File: src/rtl/rc_pwm_receiver_if.sv
// Interface bundling the RC receiver pin-side inputs and frame outputs.
//   ctrl_inputs  raw asynchronous PWM inputs, one per channel
//   data         channel widths in us, ch0 in bits [WIDTH-1:0]
//   ch_valid     per-channel "receiving in-range pulses"
//   failsafe     any channel lost
//   pulse_err    per-channel 1-cycle flag: out-of-range pulse discarded
//   data_rdy     1-cycle strobe: new frame on data
// master = pin driver / frame consumer, slave = the receiver itself.
interface rc_pwm_receiver_if #(
    parameter int NUM_CH = 4,
    parameter int WIDTH  = 12
);
    logic [NUM_CH-1:0]       ctrl_inputs;
    logic [NUM_CH*WIDTH-1:0] data;
    logic [NUM_CH-1:0]       ch_valid;
    logic                    failsafe;
    logic [NUM_CH-1:0]       pulse_err;
    logic                    data_rdy;

    modport master (
        output ctrl_inputs,
        input  data, ch_valid, failsafe, pulse_err, data_rdy
    );

    modport slave (
        input  ctrl_inputs,
        output data, ch_valid, failsafe, pulse_err, data_rdy
    );
endinterface

File: src/rtl/rc_pwm_receiver.sv
// RC PWM receiver front end: measures the high time of NUM_CH PWM inputs in
// microsecond ticks, range-checks each pulse, times out each channel
// independently, substitutes FAILSAFE_US on lost channels and publishes a
// coherent frame with a one-cycle data_rdy strobe.
// Ports:
//   clk_system  system clock, all logic on the rising edge
//   reset_n     synchronous active-low reset
//   rx_bus      rc_pwm_receiver_if.slave (ctrl_inputs in; data, ch_valid,
//               failsafe, pulse_err, data_rdy out)
module rc_pwm_receiver #(
    parameter int NUM_CH      = 4,
    parameter int WIDTH       = 12,
    parameter int TICK_DIV    = 50,
    parameter int MIN_US      = 900,
    parameter int MAX_US      = 2100,
    parameter int TIMEOUT_US  = 25000,
    parameter int FAILSAFE_US = 1000
) (
    input  logic               clk_system,
    input  logic               reset_n,
    rc_pwm_receiver_if.slave   rx_bus
);
    localparam int PW = (TICK_DIV > 1) ? $clog2(TICK_DIV) : 1;
    localparam int TW = $clog2(TIMEOUT_US + 1);

    localparam logic [PW-1:0]    PRE_LAST = PW'(TICK_DIV - 1);
    localparam logic [WIDTH-1:0] MIN_W    = WIDTH'(MIN_US);
    localparam logic [WIDTH-1:0] MAX_W    = WIDTH'(MAX_US);
    localparam logic [WIDTH-1:0] FS_W     = WIDTH'(FAILSAFE_US);
    localparam logic [TW-1:0]    TO_MAX   = TW'(TIMEOUT_US);
    localparam logic [TW-1:0]    TO_LAST  = TW'(TIMEOUT_US - 1);

    typedef enum logic [1:0] {
        ST_IDLE,
        ST_HIGH,
        ST_STUCK
    } state_t;

    logic [PW-1:0]           r_pre;
    logic [NUM_CH-1:0]       r_sync1;
    logic [NUM_CH-1:0]       r_sync2;
    logic [NUM_CH-1:0]       r_prev;
    logic [NUM_CH-1:0]       r_rise;
    logic [NUM_CH-1:0]       r_fall;
    state_t                  r_state [NUM_CH];
    logic [WIDTH-1:0]        r_cnt   [NUM_CH];
    logic [TW-1:0]           r_to    [NUM_CH];
    logic [NUM_CH*WIDTH-1:0] r_data;
    logic [NUM_CH-1:0]       r_valid;
    logic [NUM_CH-1:0]       r_fresh;
    logic [NUM_CH-1:0]       r_err;
    logic                    r_fs_d;
    logic                    r_fs_rdy;

    logic w_tick;
    logic w_failsafe;
    logic w_frame;
    logic w_rdy;

    assign w_tick     = (r_pre == PRE_LAST);
    assign w_failsafe = ~(&r_valid);
    // A frame is complete once every live channel has a fresh sample.
    assign w_frame    = (&(r_fresh | ~r_valid)) & (|r_fresh);
    assign w_rdy      = w_frame | r_fs_rdy;

    always_ff @(posedge clk_system) begin
        if (!reset_n) begin
            r_pre    <= '0;
            r_sync1  <= '0;
            r_sync2  <= '0;
            r_prev   <= '0;
            r_rise   <= '0;
            r_fall   <= '0;
            r_data   <= {NUM_CH{FS_W}};
            r_valid  <= '0;
            r_fresh  <= '0;
            r_err    <= '0;
            // Failsafe is already asserted out of reset; that is not a rise.
            r_fs_d   <= 1'b1;
            r_fs_rdy <= 1'b0;
            for (int unsigned i = 0; i < NUM_CH; i++) begin
                r_state[i] <= ST_IDLE;
                r_cnt[i]   <= '0;
                r_to[i]    <= '0;
            end
        end else begin
            r_pre    <= w_tick ? '0 : r_pre + 1'b1;
            r_sync1  <= rx_bus.ctrl_inputs;
            r_sync2  <= r_sync1;
            r_prev   <= r_sync2;
            // Registered edge strobes give a fixed 3-cycle input-to-FSM latency.
            r_rise   <= r_sync2 & ~r_prev;
            r_fall   <= ~r_sync2 & r_prev;
            r_fs_d   <= w_failsafe;
            r_fs_rdy <= w_failsafe & ~r_fs_d;
            r_err    <= '0;

            // Frame clear first; a same-cycle latch below sets its bit again.
            if (w_rdy) begin
                r_fresh <= '0;
            end

            for (int unsigned i = 0; i < NUM_CH; i++) begin
                if (w_tick && (r_to[i] != TO_MAX)) begin
                    r_to[i] <= r_to[i] + 1'b1;
                    if (r_to[i] == TO_LAST) begin
                        r_valid[i]                <= 1'b0;
                        r_data[i*WIDTH +: WIDTH]  <= FS_W;
                    end
                end

                case (r_state[i])
                    ST_IDLE: begin
                        if (r_rise[i]) begin
                            r_cnt[i]   <= '0;
                            r_state[i] <= ST_HIGH;
                        end
                    end
                    ST_HIGH: begin
                        if (r_fall[i]) begin
                            r_state[i] <= ST_IDLE;
                            // cnt never exceeds MAX_US here: MAX_US+1 leaves for STUCK.
                            if (r_cnt[i] >= MIN_W) begin
                                r_data[i*WIDTH +: WIDTH] <= r_cnt[i];
                                r_fresh[i]               <= 1'b1;
                                r_valid[i]               <= 1'b1;
                                r_to[i]                  <= '0;
                            end else begin
                                r_err[i] <= 1'b1;
                            end
                        end else if (w_tick) begin
                            r_cnt[i] <= r_cnt[i] + 1'b1;
                            if (r_cnt[i] == MAX_W) begin
                                r_state[i] <= ST_STUCK;
                            end
                        end
                    end
                    ST_STUCK: begin
                        if (r_fall[i]) begin
                            r_err[i]   <= 1'b1;
                            r_state[i] <= ST_IDLE;
                        end
                    end
                    default: begin
                        r_state[i] <= ST_IDLE;
                    end
                endcase
            end
        end
    end

    assign rx_bus.data      = r_data;
    assign rx_bus.ch_valid  = r_valid;
    assign rx_bus.failsafe  = w_failsafe;
    assign rx_bus.pulse_err = r_err;
    assign rx_bus.data_rdy  = w_rdy;

endmodule
File: src/flat_wrapper.sv
// flat-port wrapper written by rule: the top's interface ports become plain ports
module rc_pwm_receiver_flat 
#(
    parameter int NUM_CH      = 4,
    parameter int WIDTH       = 12,
    parameter int TICK_DIV    = 50,
    parameter int MIN_US      = 900,
    parameter int MAX_US      = 2100,
    parameter int TIMEOUT_US  = 25000,
    parameter int FAILSAFE_US = 1000
)
  (clk_system, reset_n, rx_bus_ctrl_inputs, rx_bus_data, rx_bus_ch_valid, rx_bus_failsafe, rx_bus_pulse_err, rx_bus_data_rdy);
  rc_pwm_receiver_if #(.NUM_CH(NUM_CH), .WIDTH(WIDTH)) rx_bus_i ();
  input  logic clk_system;
  input  logic reset_n;
  input wire logic [$bits(rx_bus_i.ctrl_inputs)-1:0] rx_bus_ctrl_inputs;
  output wire logic [$bits(rx_bus_i.data)-1:0] rx_bus_data;
  output wire logic [$bits(rx_bus_i.ch_valid)-1:0] rx_bus_ch_valid;
  output wire logic [$bits(rx_bus_i.failsafe)-1:0] rx_bus_failsafe;
  output wire logic [$bits(rx_bus_i.pulse_err)-1:0] rx_bus_pulse_err;
  output wire logic [$bits(rx_bus_i.data_rdy)-1:0] rx_bus_data_rdy;
  assign rx_bus_i.ctrl_inputs = rx_bus_ctrl_inputs;
  assign rx_bus_data = rx_bus_i.data;
  assign rx_bus_ch_valid = rx_bus_i.ch_valid;
  assign rx_bus_failsafe = rx_bus_i.failsafe;
  assign rx_bus_pulse_err = rx_bus_i.pulse_err;
  assign rx_bus_data_rdy = rx_bus_i.data_rdy;
  rc_pwm_receiver #(.NUM_CH(NUM_CH), .WIDTH(WIDTH), .TICK_DIV(TICK_DIV), .MIN_US(MIN_US), .MAX_US(MAX_US), .TIMEOUT_US(TIMEOUT_US), .FAILSAFE_US(FAILSAFE_US)) u_core (.clk_system(clk_system), .reset_n(reset_n), .rx_bus(rx_bus_i));
endmodule
File: config.mk
export PLATFORM = ihp-sg13g2
export DESIGN_NAME = rc_pwm_receiver_flat
export DESIGN_NICKNAME = d
export VERILOG_FILES = /design/src/rtl/rc_pwm_receiver_if.sv /design/src/rtl/rc_pwm_receiver.sv /design/src/flat_wrapper.sv
export SDC_FILE = /design/constraint.sdc
export NUM_CORES = 1
export LEC_CHECK = 0
export CORE_MARGIN = 20
export CORE_UTILIZATION = 56
export DETAILED_ROUTE_END_ITERATION = 12
export DONT_BUFFER_PORTS = 1
export PLACE_DENSITY = 0.85
export SYNTH_ARGS = -nofsm -noshare
export SYNTH_HDL_FRONTEND = slang
export SYNTH_SLANG_ARGS = --single-unit
File: constraint.sdc
create_clock -name clk_system -period 1.4 [get_ports clk_system]
set_input_delay 0.35 -clock clk_system [delete_from_list [all_inputs] [get_ports clk_system]]
set_output_delay 0.35 -clock clk_system [all_outputs]
set_load 0.02 [all_outputs]
==> impl_metrics.csv, run 1 <==
group,metric,value,unit
place,hpwl,23500,µm
critical_path,slowest_delay,250,ps
logic_synthesis,syn_area_per_cell,16.4,µm²
power,irDropWorstVdd,0.00933,V
routing,wirelength,31900,µm
logic_synthesis,synth_ff_type,"dfrbpq_1",
clock_tree,cts_max_level,2,
critical_path,arrival,1520,ps
floorplan,n_tap_cell,0,
power,p_per_area,590,nW/µm²
clock_tree,cts-root-buf,"buf_8",
logic_synthesis,yosys.area.top_type_share,0.534,
global_route,grt_pass1_vias,8000,
routing,wl_per_cell,22.8,µm
routing,vias,8195,
power,total_power,0.0129,W
place,gp_congestion,0.495,
clock_tree,ctsHoldBuffers,0,
routing,drc,0,
power,power_frac_comb,0.018,
sta,worst_slew_pin_slew,289,ps
clock_tree,clockBufferDepth,3,
logic_synthesis,synth.most_common_cell,"dfrbpq_1",
clock_tree,cts_tree,"done",
critical_path,endpoint_kind,"flip-flop",
sta,slew_headroom,0.885,
flow_run,drv_cap,0,
logic_synthesis,ys_seq_area_frac,0.534,
floorplan,coreArea,32400,µm²
power,intPower,0.0110,W
min_path,hp-class,"primary input to flip-flop",
layout,area_delta_synth_final,16.6,%
layout,fin_area,21800,µm²
layout,multi_input_area,7600,µm²
sta,holdWs,139,ps
global_route,grt_pass1_wl,50500,µm
global_route,grt_max_degree,63,
place,placed_area,20200,µm²
critical_path,path_class,"flip-flop to flip-flop",
layout,regArea,10000,µm²
power,p_sw_frac,0.143,
critical_path,path_buf_inv,3,
routing,drt_iter0_drc,500,
layout,drive_above_1_share,0.0657,
logic_synthesis,syn-instance-count,1139,
floorplan,die_x,223,µm
floorplan,rows,47,
clock_tree,clkLatencyLatePin,300,ps
floorplan,pin_count,64,
power,power_switching,0.00184,W
outcome,status,"finished, final reports clean",
logic_synthesis,yosys.cell_types.count,38,
critical_path,cp_top_family,"simple AND/OR/NAND/NOR gates",
floorplan,fp.dieH,223,µm
global_route,antenna_found_initial,0,
layout,final_nets,1405,
power,clock_power_share,0.374,
sta,fmax,746,MHz
logic_synthesis,netlist_top_cells_count,"204 x dfrbpq_1, 140 x nor2_1, 84 x nand2_1, 79 x o21ai_1, 68 x buf_1",
clock_tree,cts-buffers-inserted,31,
sta,grt_setup_unrepaired,"true",
sta,finalSetupViolCount,0,
routing,wl_metal2,17800,µm
place,portBuffers,0,
sta,hold_viol,0,
global_route,grt_use_total,0.0841,
sta,final.period_utilization,0.958,
critical_path,critPathLaunchType,"flip-flop",
clock_tree,path_clk_slew,30,ps
power,seqPwrFrac,0.608,
critical_path,cp.required,1580,ps
logic_synthesis,yosysTopAreaCell,"dfrbpq_1",
routing,ant_nets,0,
layout,antenna_cells,0,
logic_synthesis,ys_warn_count,1,
sta,fin_skew,10.1,ps
sta,fin_tns_setup,0,ps
global_route,grt_overflow_total,0,
floorplan,dieArea,49700,µm²
critical_path,path_cells,"or2_1 > buf_2 > or4_1 > buf_4 > nor2_2 > buf_1 > nand4_1 > o21ai_1",
power,p_leak,786,nW
routing,metal4WireLength,1150,µm
routing,vias_per_cell,5.85,
routing,metal3WireLength,13000,µm
critical_path,crit_fanout,5,
floorplan,initial_core_util,0.578,
critical_path,crit_slowest_cell,"or4_1",
sta,drv_fanout,0,
logic_synthesis,synth_area_leaders,"dfrbpq_1 53%, nor2_1 5.4%, o21ai_1 3.8%",
routing,drtPass1Iterations,4,
sta,period_minus_slack,1340,ps
layout,num-fill-cells,1493,
clock_tree,numClockSinks,204,
logic_synthesis,syn_area,18700,µm²
sta,final_max_slew_viol_count,0,
logic_synthesis,synth-seq-cells,204,
[final cells by class]
cell class              count  area share
clock buffers              33      0.0636
clock inverters             1    0.000499
inverters                  60      0.0153
multi-input cells         775       0.348
flip-flops and latches    204       0.458
tie cells                 204      0.0678
repair buffers            123      0.0468
[kinds of logic after synthesis]
group / after synthesis / share of synthesized area
buffers and inverters: 159 / 0.0627
flip-flops: 204 / 0.534
XOR/XNOR: 65 / 0.0504
other: 1 / 0.000388
AND/OR/NAND/NOR: 527 / 0.253
multiplexers: 5 / 0.00485
AO/OA/AOI/OAI: 178 / 0.0945
[cell usage in the layout, fill, tap and decap left out, types with 5 or more instances in the layout]
cell type	n
tiehi	204
dfrbpq_1	200
nor2_1	139
buf_1	94
nand2_1	84
o21ai_1	79
nand3_1	60
inv_1	58
nand4_1	47
a21oi_1	44
nor3_1	40
xor2_1	37
and2_1	33
a22oi_1	29
xnor2_1	28
buf_16	28
nand2b_1	27
nor4_1	21
buf_2	20
a21o_1	18
nor2b_1	14
and4_1	12
and3_1	12
buf_8	8
or3_1	7
buf_4	6
nor4_2	5
or2_1	5
nand3b_1	5
mux2_1	5
[power groups by stage]
| stage | clock network [W] | registers (W) | logic, W |
|---|---|---|---|
| 3_5_place_dp | 0 | 0.00789 | 0.000205 |
| 2_1_floorplan | 0 | 0.00789 | 0.000187 |
| 6_report | 0.00481 | 0.00783 | 0.000231 |
| 3_3_place_gp | 0 | 0.00789 | 0.000200 |
| 4_1_cts | 0.00485 | 0.00783 | 0.000208 |
| 5_1_grt | 0.00508 | 0.00783 | 0.000260 |
[metrics by stage]
stage	worst slack, ps	std cells	utilization
after detailed placement	-39.7	1347	0.623
after floorplan	21.0	1342	-
after CTS	14.1	1382	0.667
after global routing	-38.9	1400	0.674
after global placement	56.7	1347	0.623
final	58.8	1400	0.674
[sequential cells by signal (all words and copies together) (netlist names)]
| signal | flops |
|---|---|
| u_core.r_cnt | 48 |
| u_core.r_fall | 4 |
| u_core.r_fresh | 4 |
| u_core.r_fs_d | 1 |
| u_core.r_fs_rdy | 1 |
| u_core.r_pre | 6 |
| u_core.r_prev | 4 |
| u_core.r_rise | 4 |
| u_core.r_state | 8 |
| u_core.r_sync1 | 4 |
| u_core.r_sync2 | 4 |
| u_core.r_to | 60 |
| u_core.rx_bus.ch_valid | 4 |
| u_core.rx_bus.data | 48 |
| u_core.rx_bus.pulse_err | 4 |
[timing repair]
action	CTS	global route
pin swaps	1	10
gates resized for setup	6	20
endpoints found under the hold margin	0	0
endpoints found under the setup margin	17	63
setup buffers	1	18
[per-layer routing]
metal,track usage,part of all wire
Metal3,0.122,0.41
Metal5,0,0
Metal4,0.000446,0.036
Metal2,0.225,0.56
[final timing paths]
check | startpoint | endpoint | slack (ps) | depth (start not counted)
max reg2reg | u_core.r_pre[3]$_SDFF_PP0_ | u_core.r_cnt[1][9]$_SDFFCE_PN0P_ | 60 | 8
min reg2reg | u_core.r_fs_d$_SDFF_PN1_ | u_core.r_fs_rdy$_SDFF_PN0_ | 230 | 1
min | reset_n | u_core.r_sync2[2]$_SDFF_PN0_ | 140 | 1
max | u_core.r_pre[3]$_SDFF_PP0_ | u_core.r_cnt[1][9]$_SDFFCE_PN0P_ | 60 | 8
[worst reg2reg max path: cells and delay by family (launching register included)]
family	cells	stage delay, ps
compound gates	1	50
buf+inv	3	390
flops	1	190
simple gates	4	590
Note: power is estimated with default switching activity, not from simulation.
==> inputs of run 2 (changes only) <==
--- a/config.mk
+++ b/config.mk
@@ -9,6 +9,7 @@
 export CORE_UTILIZATION = 56
 export DETAILED_ROUTE_END_ITERATION = 12
 export DONT_BUFFER_PORTS = 1
+export MAX_ROUTING_LAYER = Metal4
 export PLACE_DENSITY = 0.85
 export SYNTH_ARGS = -nofsm -noshare
 export SYNTH_HDL_FRONTEND = slang
==> constraint.sdc (replaced) <==
create_clock -name clk_system -period 1.4 [get_ports clk_system]
set_input_delay 0.35 -clock clk_system [delete_from_list [all_inputs] [get_ports clk_system]]
set_output_delay 0.35 -clock clk_system [all_outputs]
set_load 0.1 [all_outputs]
==> run 2 against run 1 <==
Via count is 0.33% lower. Non-clock buffer count is 1 lower. Critical path depth shrank 3. Clock power hardly changed. Combinational power decreased by 4%.
==> impl_metrics.csv, run 2 (synthesis gave the netlist of run 1 again) <==
group,metric,value,unit
flow_run,drv_cap,0,
sta,worst_slew_pin_slew,508,ps
sta,fmax,742,MHz
layout,layout.cells.non_filler,1399,
critical_path,path_class,"flip-flop to output pin",
sta,period_minus_slack,1350,ps
layout,drive_above_1_share,0.0622,
global_route,grt_max_degree,63,
routing,drtPass1Iterations,5,
place,gp_congestion,0.615,
sta,drv_fanout,0,
critical_path,path_cells,"inv_1 > a221oi_1 > a21oi_2 > inv_2 > buf_8",
clock_tree,cts-root-buf,"buf_8",
layout,final_nets,1404,
sta,grt_setup_unrepaired,"true",
clock_tree,ctsHoldBuffers,0,
sta,finalSetupViolCount,0,
routing,wirelength,31600,µm
sta,slew_headroom,0.797,
critical_path,crit_fanout,3,
place,portBuffers,0,
floorplan,dieArea,49700,µm²
clock_tree,cts_tree,"done",
layout,largest_reg_flops,60,
outcome,status,"finished, final reports clean",
floorplan,fp.dieH,223,µm
critical_path,critPathLaunchType,"flip-flop",
global_route,grt_pass1_wl,49900,µm
layout,layout_common_cells,"204 x tiehi, 203 x dfrbpq_1, 140 x nor2_1",
power,p_leak,784,nW
critical_path,crit_slowest_cell,"dfrbpq_1",
floorplan,die_x,223,µm
layout,area_delta_synth_final,16.6,%
layout,final_util,0.674,
routing,drt_iter0_drc,366,
global_route,grt_overflow_total,0,
critical_path,cp.required,1050,ps
routing,vias_per_cell,5.84,
power,irDropWorstVdd,0.00728,V
layout,antenna_cells,0,
floorplan,coreArea,32400,µm²
clock_tree,clockBufferDepth,3,
floorplan,initial_core_util,0.578,
critical_path,slowest_delay,190,ps
critical_path,arrival,1000,ps
floorplan,n_tap_cell,0,
sta,holdWs,139,ps
clock_tree,path_clk_slew,30,ps
global_route,grt_pass1_vias,7889,
sta,fin_skew,9.25,ps
layout,mostFrequentLayoutCell,"tiehi",
layout,regMostFlops,"u_core.r_to",
routing,wl_per_cell,22.6,µm
clock_tree,numClockSinks,204,
floorplan,pin_count,64,
critical_path,path_buf_inv,3,
place,dp.cells,1354,
sta,final_max_slew_viol_count,0,
min_path,hp-class,"primary input to flip-flop",
clock_tree,cts_max_level,2,
floorplan,rows,47,
routing,ant_nets,0,
critical_path,endpoint_kind,"output pin",
place,hpwl,23800,µm
routing,vias,8168,
sta,final.period_utilization,0.962,
power,p_per_area,588,nW/µm²
clock_tree,clkLatencyLatePin,300,ps
global_route,antenna_found_initial,0,
clock_tree,cts-buffers-inserted,31,
critical_path,cp_top_family,"compound AO/OA/AOI/OAI gates",
routing,drc,0,
global_route,grt_use_total,0.114,
sta,hold_viol,0,
run 2: changes by cell type in the layout (fill, tap and decap cells not counted), sizes merged:
cell | before | now
buf | 156 | 155
run 2: through the flow:
stage / area [µm²] / setup TNS, ps / power, W / worst slack [ps]
after detailed placement: 20300 / 0 / 0.00810 / 37.3
after CTS: 21700 / 0 / 0.0129 / 24.6
after floorplan: 20200 / 0 / 0.00808 / 21.0
after global placement: 20300 / 0 / 0.00809 / 53.7
final: 21800 / 0 / 0.0128 / 53.1
after global routing: 21800 / -49.5 / 0.0131 / -27.0
run 2: report_power, final:
part / switching (W) / internal [W]
logic: 0.000168 / 0.0000539
registers: 0.00000915 / 0.00782
clock network: 0.00163 / 0.00315
run 2: layout make-up:
type / instances / area, µm²
Sequential cell: 204 / 10000
Clock inverter: 1 / 10.9
Inverter: 60 / 330
Fill cell: 1512 / 10600
Multi-Input combinational cell: 775 / 7610
Clock buffer: 33 / 1390
Timing Repair Buffer: 122 / 1010
Tie cell: 204 / 1480
run 2: metal layers:
metal | wire (µm) | global-route usage | up-vias
Metal5 | 0 | - | -
Metal4 | 1180 | 0.00134 | 0
Metal2 | 17500 | 0.218 | 3600
Metal3 | 12900 | 0.122 | 231
Metal1 | - | - | 4337
run 2: final timing paths:
kind | from | endpoint | slack [ps] | depth (start not counted)
worst max-delay path | u_core.r_fresh[3]$_SDFF_PN0_ | rx_bus_data_rdy | 50 | 5
worst min-delay path | reset_n | u_core.r_fs_d$_SDFF_PN1_ | 140 | 1
worst max register to register | u_core.r_to[0][49]$_SDFFCE_PP0P_ | u_core.rx_bus.data[40]$_SDFF_PN0_ | 80 | 6
worst min register to register | u_core.r_fs_d$_SDFF_PN1_ | u_core.r_fs_rdy$_SDFF_PN0_ | 250 | 1
run 2: timing repair:
| action | 4_1_cts | 5_1_grt |
|---|---|---|
| setup endpoints to repair | 1 | 73 |
| setup buffers | 0 | 11 |
| resized for setup | 1 | 14 |
| pin swaps | 0 | 12 |
==> inputs of run 3 (changes only) <==
--- a/config.mk
+++ b/config.mk
@@ -6,11 +6,11 @@
 export NUM_CORES = 1
 export LEC_CHECK = 0
 export CORE_MARGIN = 20
-export CORE_UTILIZATION = 56
+export CORE_UTILIZATION = 60
 export DETAILED_ROUTE_END_ITERATION = 12
 export DONT_BUFFER_PORTS = 1
 export MAX_ROUTING_LAYER = Metal4
-export PLACE_DENSITY = 0.85
+export PLACE_DENSITY = 0.86
 export SYNTH_ARGS = -nofsm -noshare
 export SYNTH_HDL_FRONTEND = slang
 export SYNTH_SLANG_ARGS = --single-unit
==> constraint.sdc (replaced) <==
create_clock -name clk_system -period 1.5 [get_ports clk_system]
set_input_delay 0.375 -clock clk_system [delete_from_list [all_inputs] [get_ports clk_system]]
set_output_delay 0.375 -clock clk_system [all_outputs]
set_load 0.1 [all_outputs]
==> run 3 against run 2 <==
Clock-buffer cell count did not move. Sequential power fell by 6.6%. Cell count is 2.9% lower. Total power is 6.5% lower. Combinational power shrank 11%. First-iteration DRC count increased by 30%. Cell area decreased by 1.6%. Die area down 5.5%. Sequential share of layout area grew 0.75 points. Critical endpoint is now u_core.r_cnt[3][9]$_SDFFCE_PN0P_. Largest power group unchanged. Highest routed layer unchanged.
==> impl_metrics.csv, run 3 (synthesis gave the netlist of run 1 again) <==
group,metric,value,unit
floorplan,rows,46,
critical_path,worstReg2RegStart,"u_core.r_pre[1]$_SDFF_PP0_",
sta,holdWs,163,ps
sta,slew_headroom,0.810,
layout,regMostFlops,"u_core.r_to",
power,irDropWorstVdd,0.00696,V
layout,largest_reg_flops,60,
global_route,grt_max_degree,63,
critical_path,critPathLaunchType,"flip-flop",
routing,wl_per_cell,22.8,µm
routing,ant_nets,0,
global_route,grt_pass1_wl,49800,µm
critical_path,cp.required,1670,ps
sta,finalSetupViolCount,0,
clock_tree,numClockSinks,204,
critical_path,reg2reg_to,"u_core.r_cnt[3][9]$_SDFFCE_PN0P_",
clock_tree,cts-root-buf,"buf_8",
layout,layout_common_cells,"204 x dfrbpq_1, 204 x tiehi, 140 x nor2_1",
critical_path,arrival,1600,ps
sta,worst_slack,68.4,ps
floorplan,pin_count,64,
power,p_leak,695,nW
routing,drtPass1Iterations,4,
floorplan,die_x,217,µm
sta,final_max_slew_viol_count,0,
global_route,grt_pass1_vias,7761,
power,p_per_area,559,nW/µm²
place,portBuffers,0,
routing,vias_per_cell,5.89,
floorplan,coreArea,30600,µm²
critical_path,crit_path_frequent_cell,"buf_4",
min_path,worstHoldPathCells,1,
min_path,hp-class,"primary input to flip-flop",
min_path,min_delay_worst_endpoint,"u_core.r_sync1[2]$_SDFF_PN0_",
critical_path,path_class,"flip-flop to flip-flop",
layout,num-fill-cells,1360,
critical_path,cp_top_family,"simple AND/OR/NAND/NOR gates",
place,gp_congestion,0.635,
global_route,grt_overflow_total,0,
layout,fin_area,21500,µm²
sta,hold_viol,0,
place,dp_slack,66.4,ps
sta,worst_slew_pin_slew,476,ps
critical_path,crit_slowest_cell,"or4_1",
clock_tree,cts_tree,"done",
sta,period_minus_slack,1430,ps
sta,final.period_utilization,0.954,
layout,drive_above_1_share,0.0545,
sta,fin_skew,6.58,ps
sta,drv_fanout,0,
critical_path,endpoint_kind,"flip-flop",
flow_run,drv_cap,0,
floorplan,n_tap_cell,0,
clock_tree,path_clk_slew,30,ps
critical_path,path_buf_inv,2,
routing,drt_iter0_drc,477,
floorplan,fp.dieH,217,µm
floorplan,initial_core_util,0.611,
sta,fmax,699,MHz
critical_path,regToRegSetupSlack,70,ps
outcome,status,"finished, final reports clean",
min_path,min-delay-start,"reset_n",
critical_path,reg2reg_depth,7,
sta,grt_setup_unrepaired,"false",
global_route,grt_use_total,0.119,
clock_tree,cts_max_level,2,
floorplan,dieArea,46900,µm²
routing,wirelength,30900,µm
layout,area_delta_synth_final,14.7,%
layout,final_nets,1363,
global_route,antenna_found_initial,0,
clock_tree,clockBufferDepth,3,
layout,antenna_cells,0,
routing,vias,7998,
place,placed_area,20000,µm²
clock_tree,cts-buffers-inserted,31,
clock_tree,ctsHoldBuffers,0,
sta,fin_tns_setup,0,ps
place,hpwl,22800,µm
critical_path,crit_fanout,8,
routing,drc,0,
layout,final_util,0.701,
critical_path,slowest_delay,320,ps
clock_tree,clkLatencyLatePin,300,ps
critical_path,path_cells,"nand2b_2 > buf_4 > or4_1 > nor2_2 > buf_4 > nand4_1 > o21ai_1",
run 3: layout make-up:
class	instances	area (µm²)	share of cell area
repair buffers	81	680	0.0317
clock inverters	1	10.9	0.000507
inverters	60	328	0.0153
clock buffers	33	1390	0.0646
flip-flops and latches	204	9990	0.465
multi-input cells	775	7590	0.353
tie cells	204	1480	0.0690
run 3: metal layers:
metal	up-vias	GRT usage	routed length, µm
Metal1	4247	-	-
Metal2	3498	0.233	17000
Metal3	253	0.122	12500
Metal4	0	0.00159	1410
Metal5	-	-	0
run 3: how the worst max path moves through the flow:
stage / slack (ps) / end / cells after the start / from
4_1_cts: 50 / u_core.r_cnt[3][9]$_SDFFCE_PN0P_ / 7 / u_core.r_pre[1]$_SDFF_PP0_
5_1_grt: 0.8 / u_core.r_cnt[2][5]$_SDFFCE_PN0P_ / 7 / u_core.r_pre[1]$_SDFF_PP0_
3_5_place_dp: 70 / u_core.r_cnt[3][5]$_SDFFCE_PN0P_ / 6 / reset_n
2_1_floorplan: 30 / rx_bus_data_rdy / 4 / u_core.rx_bus.ch_valid[1]$_SDFF_PN0_
3_3_place_gp: 80 / u_core.r_cnt[3][1]$_SDFFCE_PN0P_ / 6 / reset_n
6_report: 70 / u_core.r_cnt[3][9]$_SDFFCE_PN0P_ / 7 / u_core.r_pre[1]$_SDFF_PP0_
run 3: power breakdown:
group	internal, W	total, W	switching (W)
combinational	0.0000448	0.000197	0.000153
sequential	0.00730	0.00731	0.0000111
clock	0.00294	0.00450	0.00155
total	0.0103	0.0120	0.00172
run 3: worst reg2reg max path, stage by stage (launching register included):
cell and delay, ps:
dfrbpq_1 200, nand2b_2 170, buf_4 130, or4_1 320, nor2_2 120, buf_4 140, nand4_1 150, o21ai_1 70
run 3: through the flow:
stage | total power [W] | instances
floorplan | 0.00754 | 1342
detailed placement | 0.00755 | 1319
CTS | 0.0120 | 1353
global placement | 0.00755 | 1319
finish | 0.0120 | 1358
global route | 0.0123 | 1358
run 3: repair_timing:
item	in CTS	in global routing
setup buffers	0	5
resized for setup	0	14
endpoints found under the setup margin	0	29
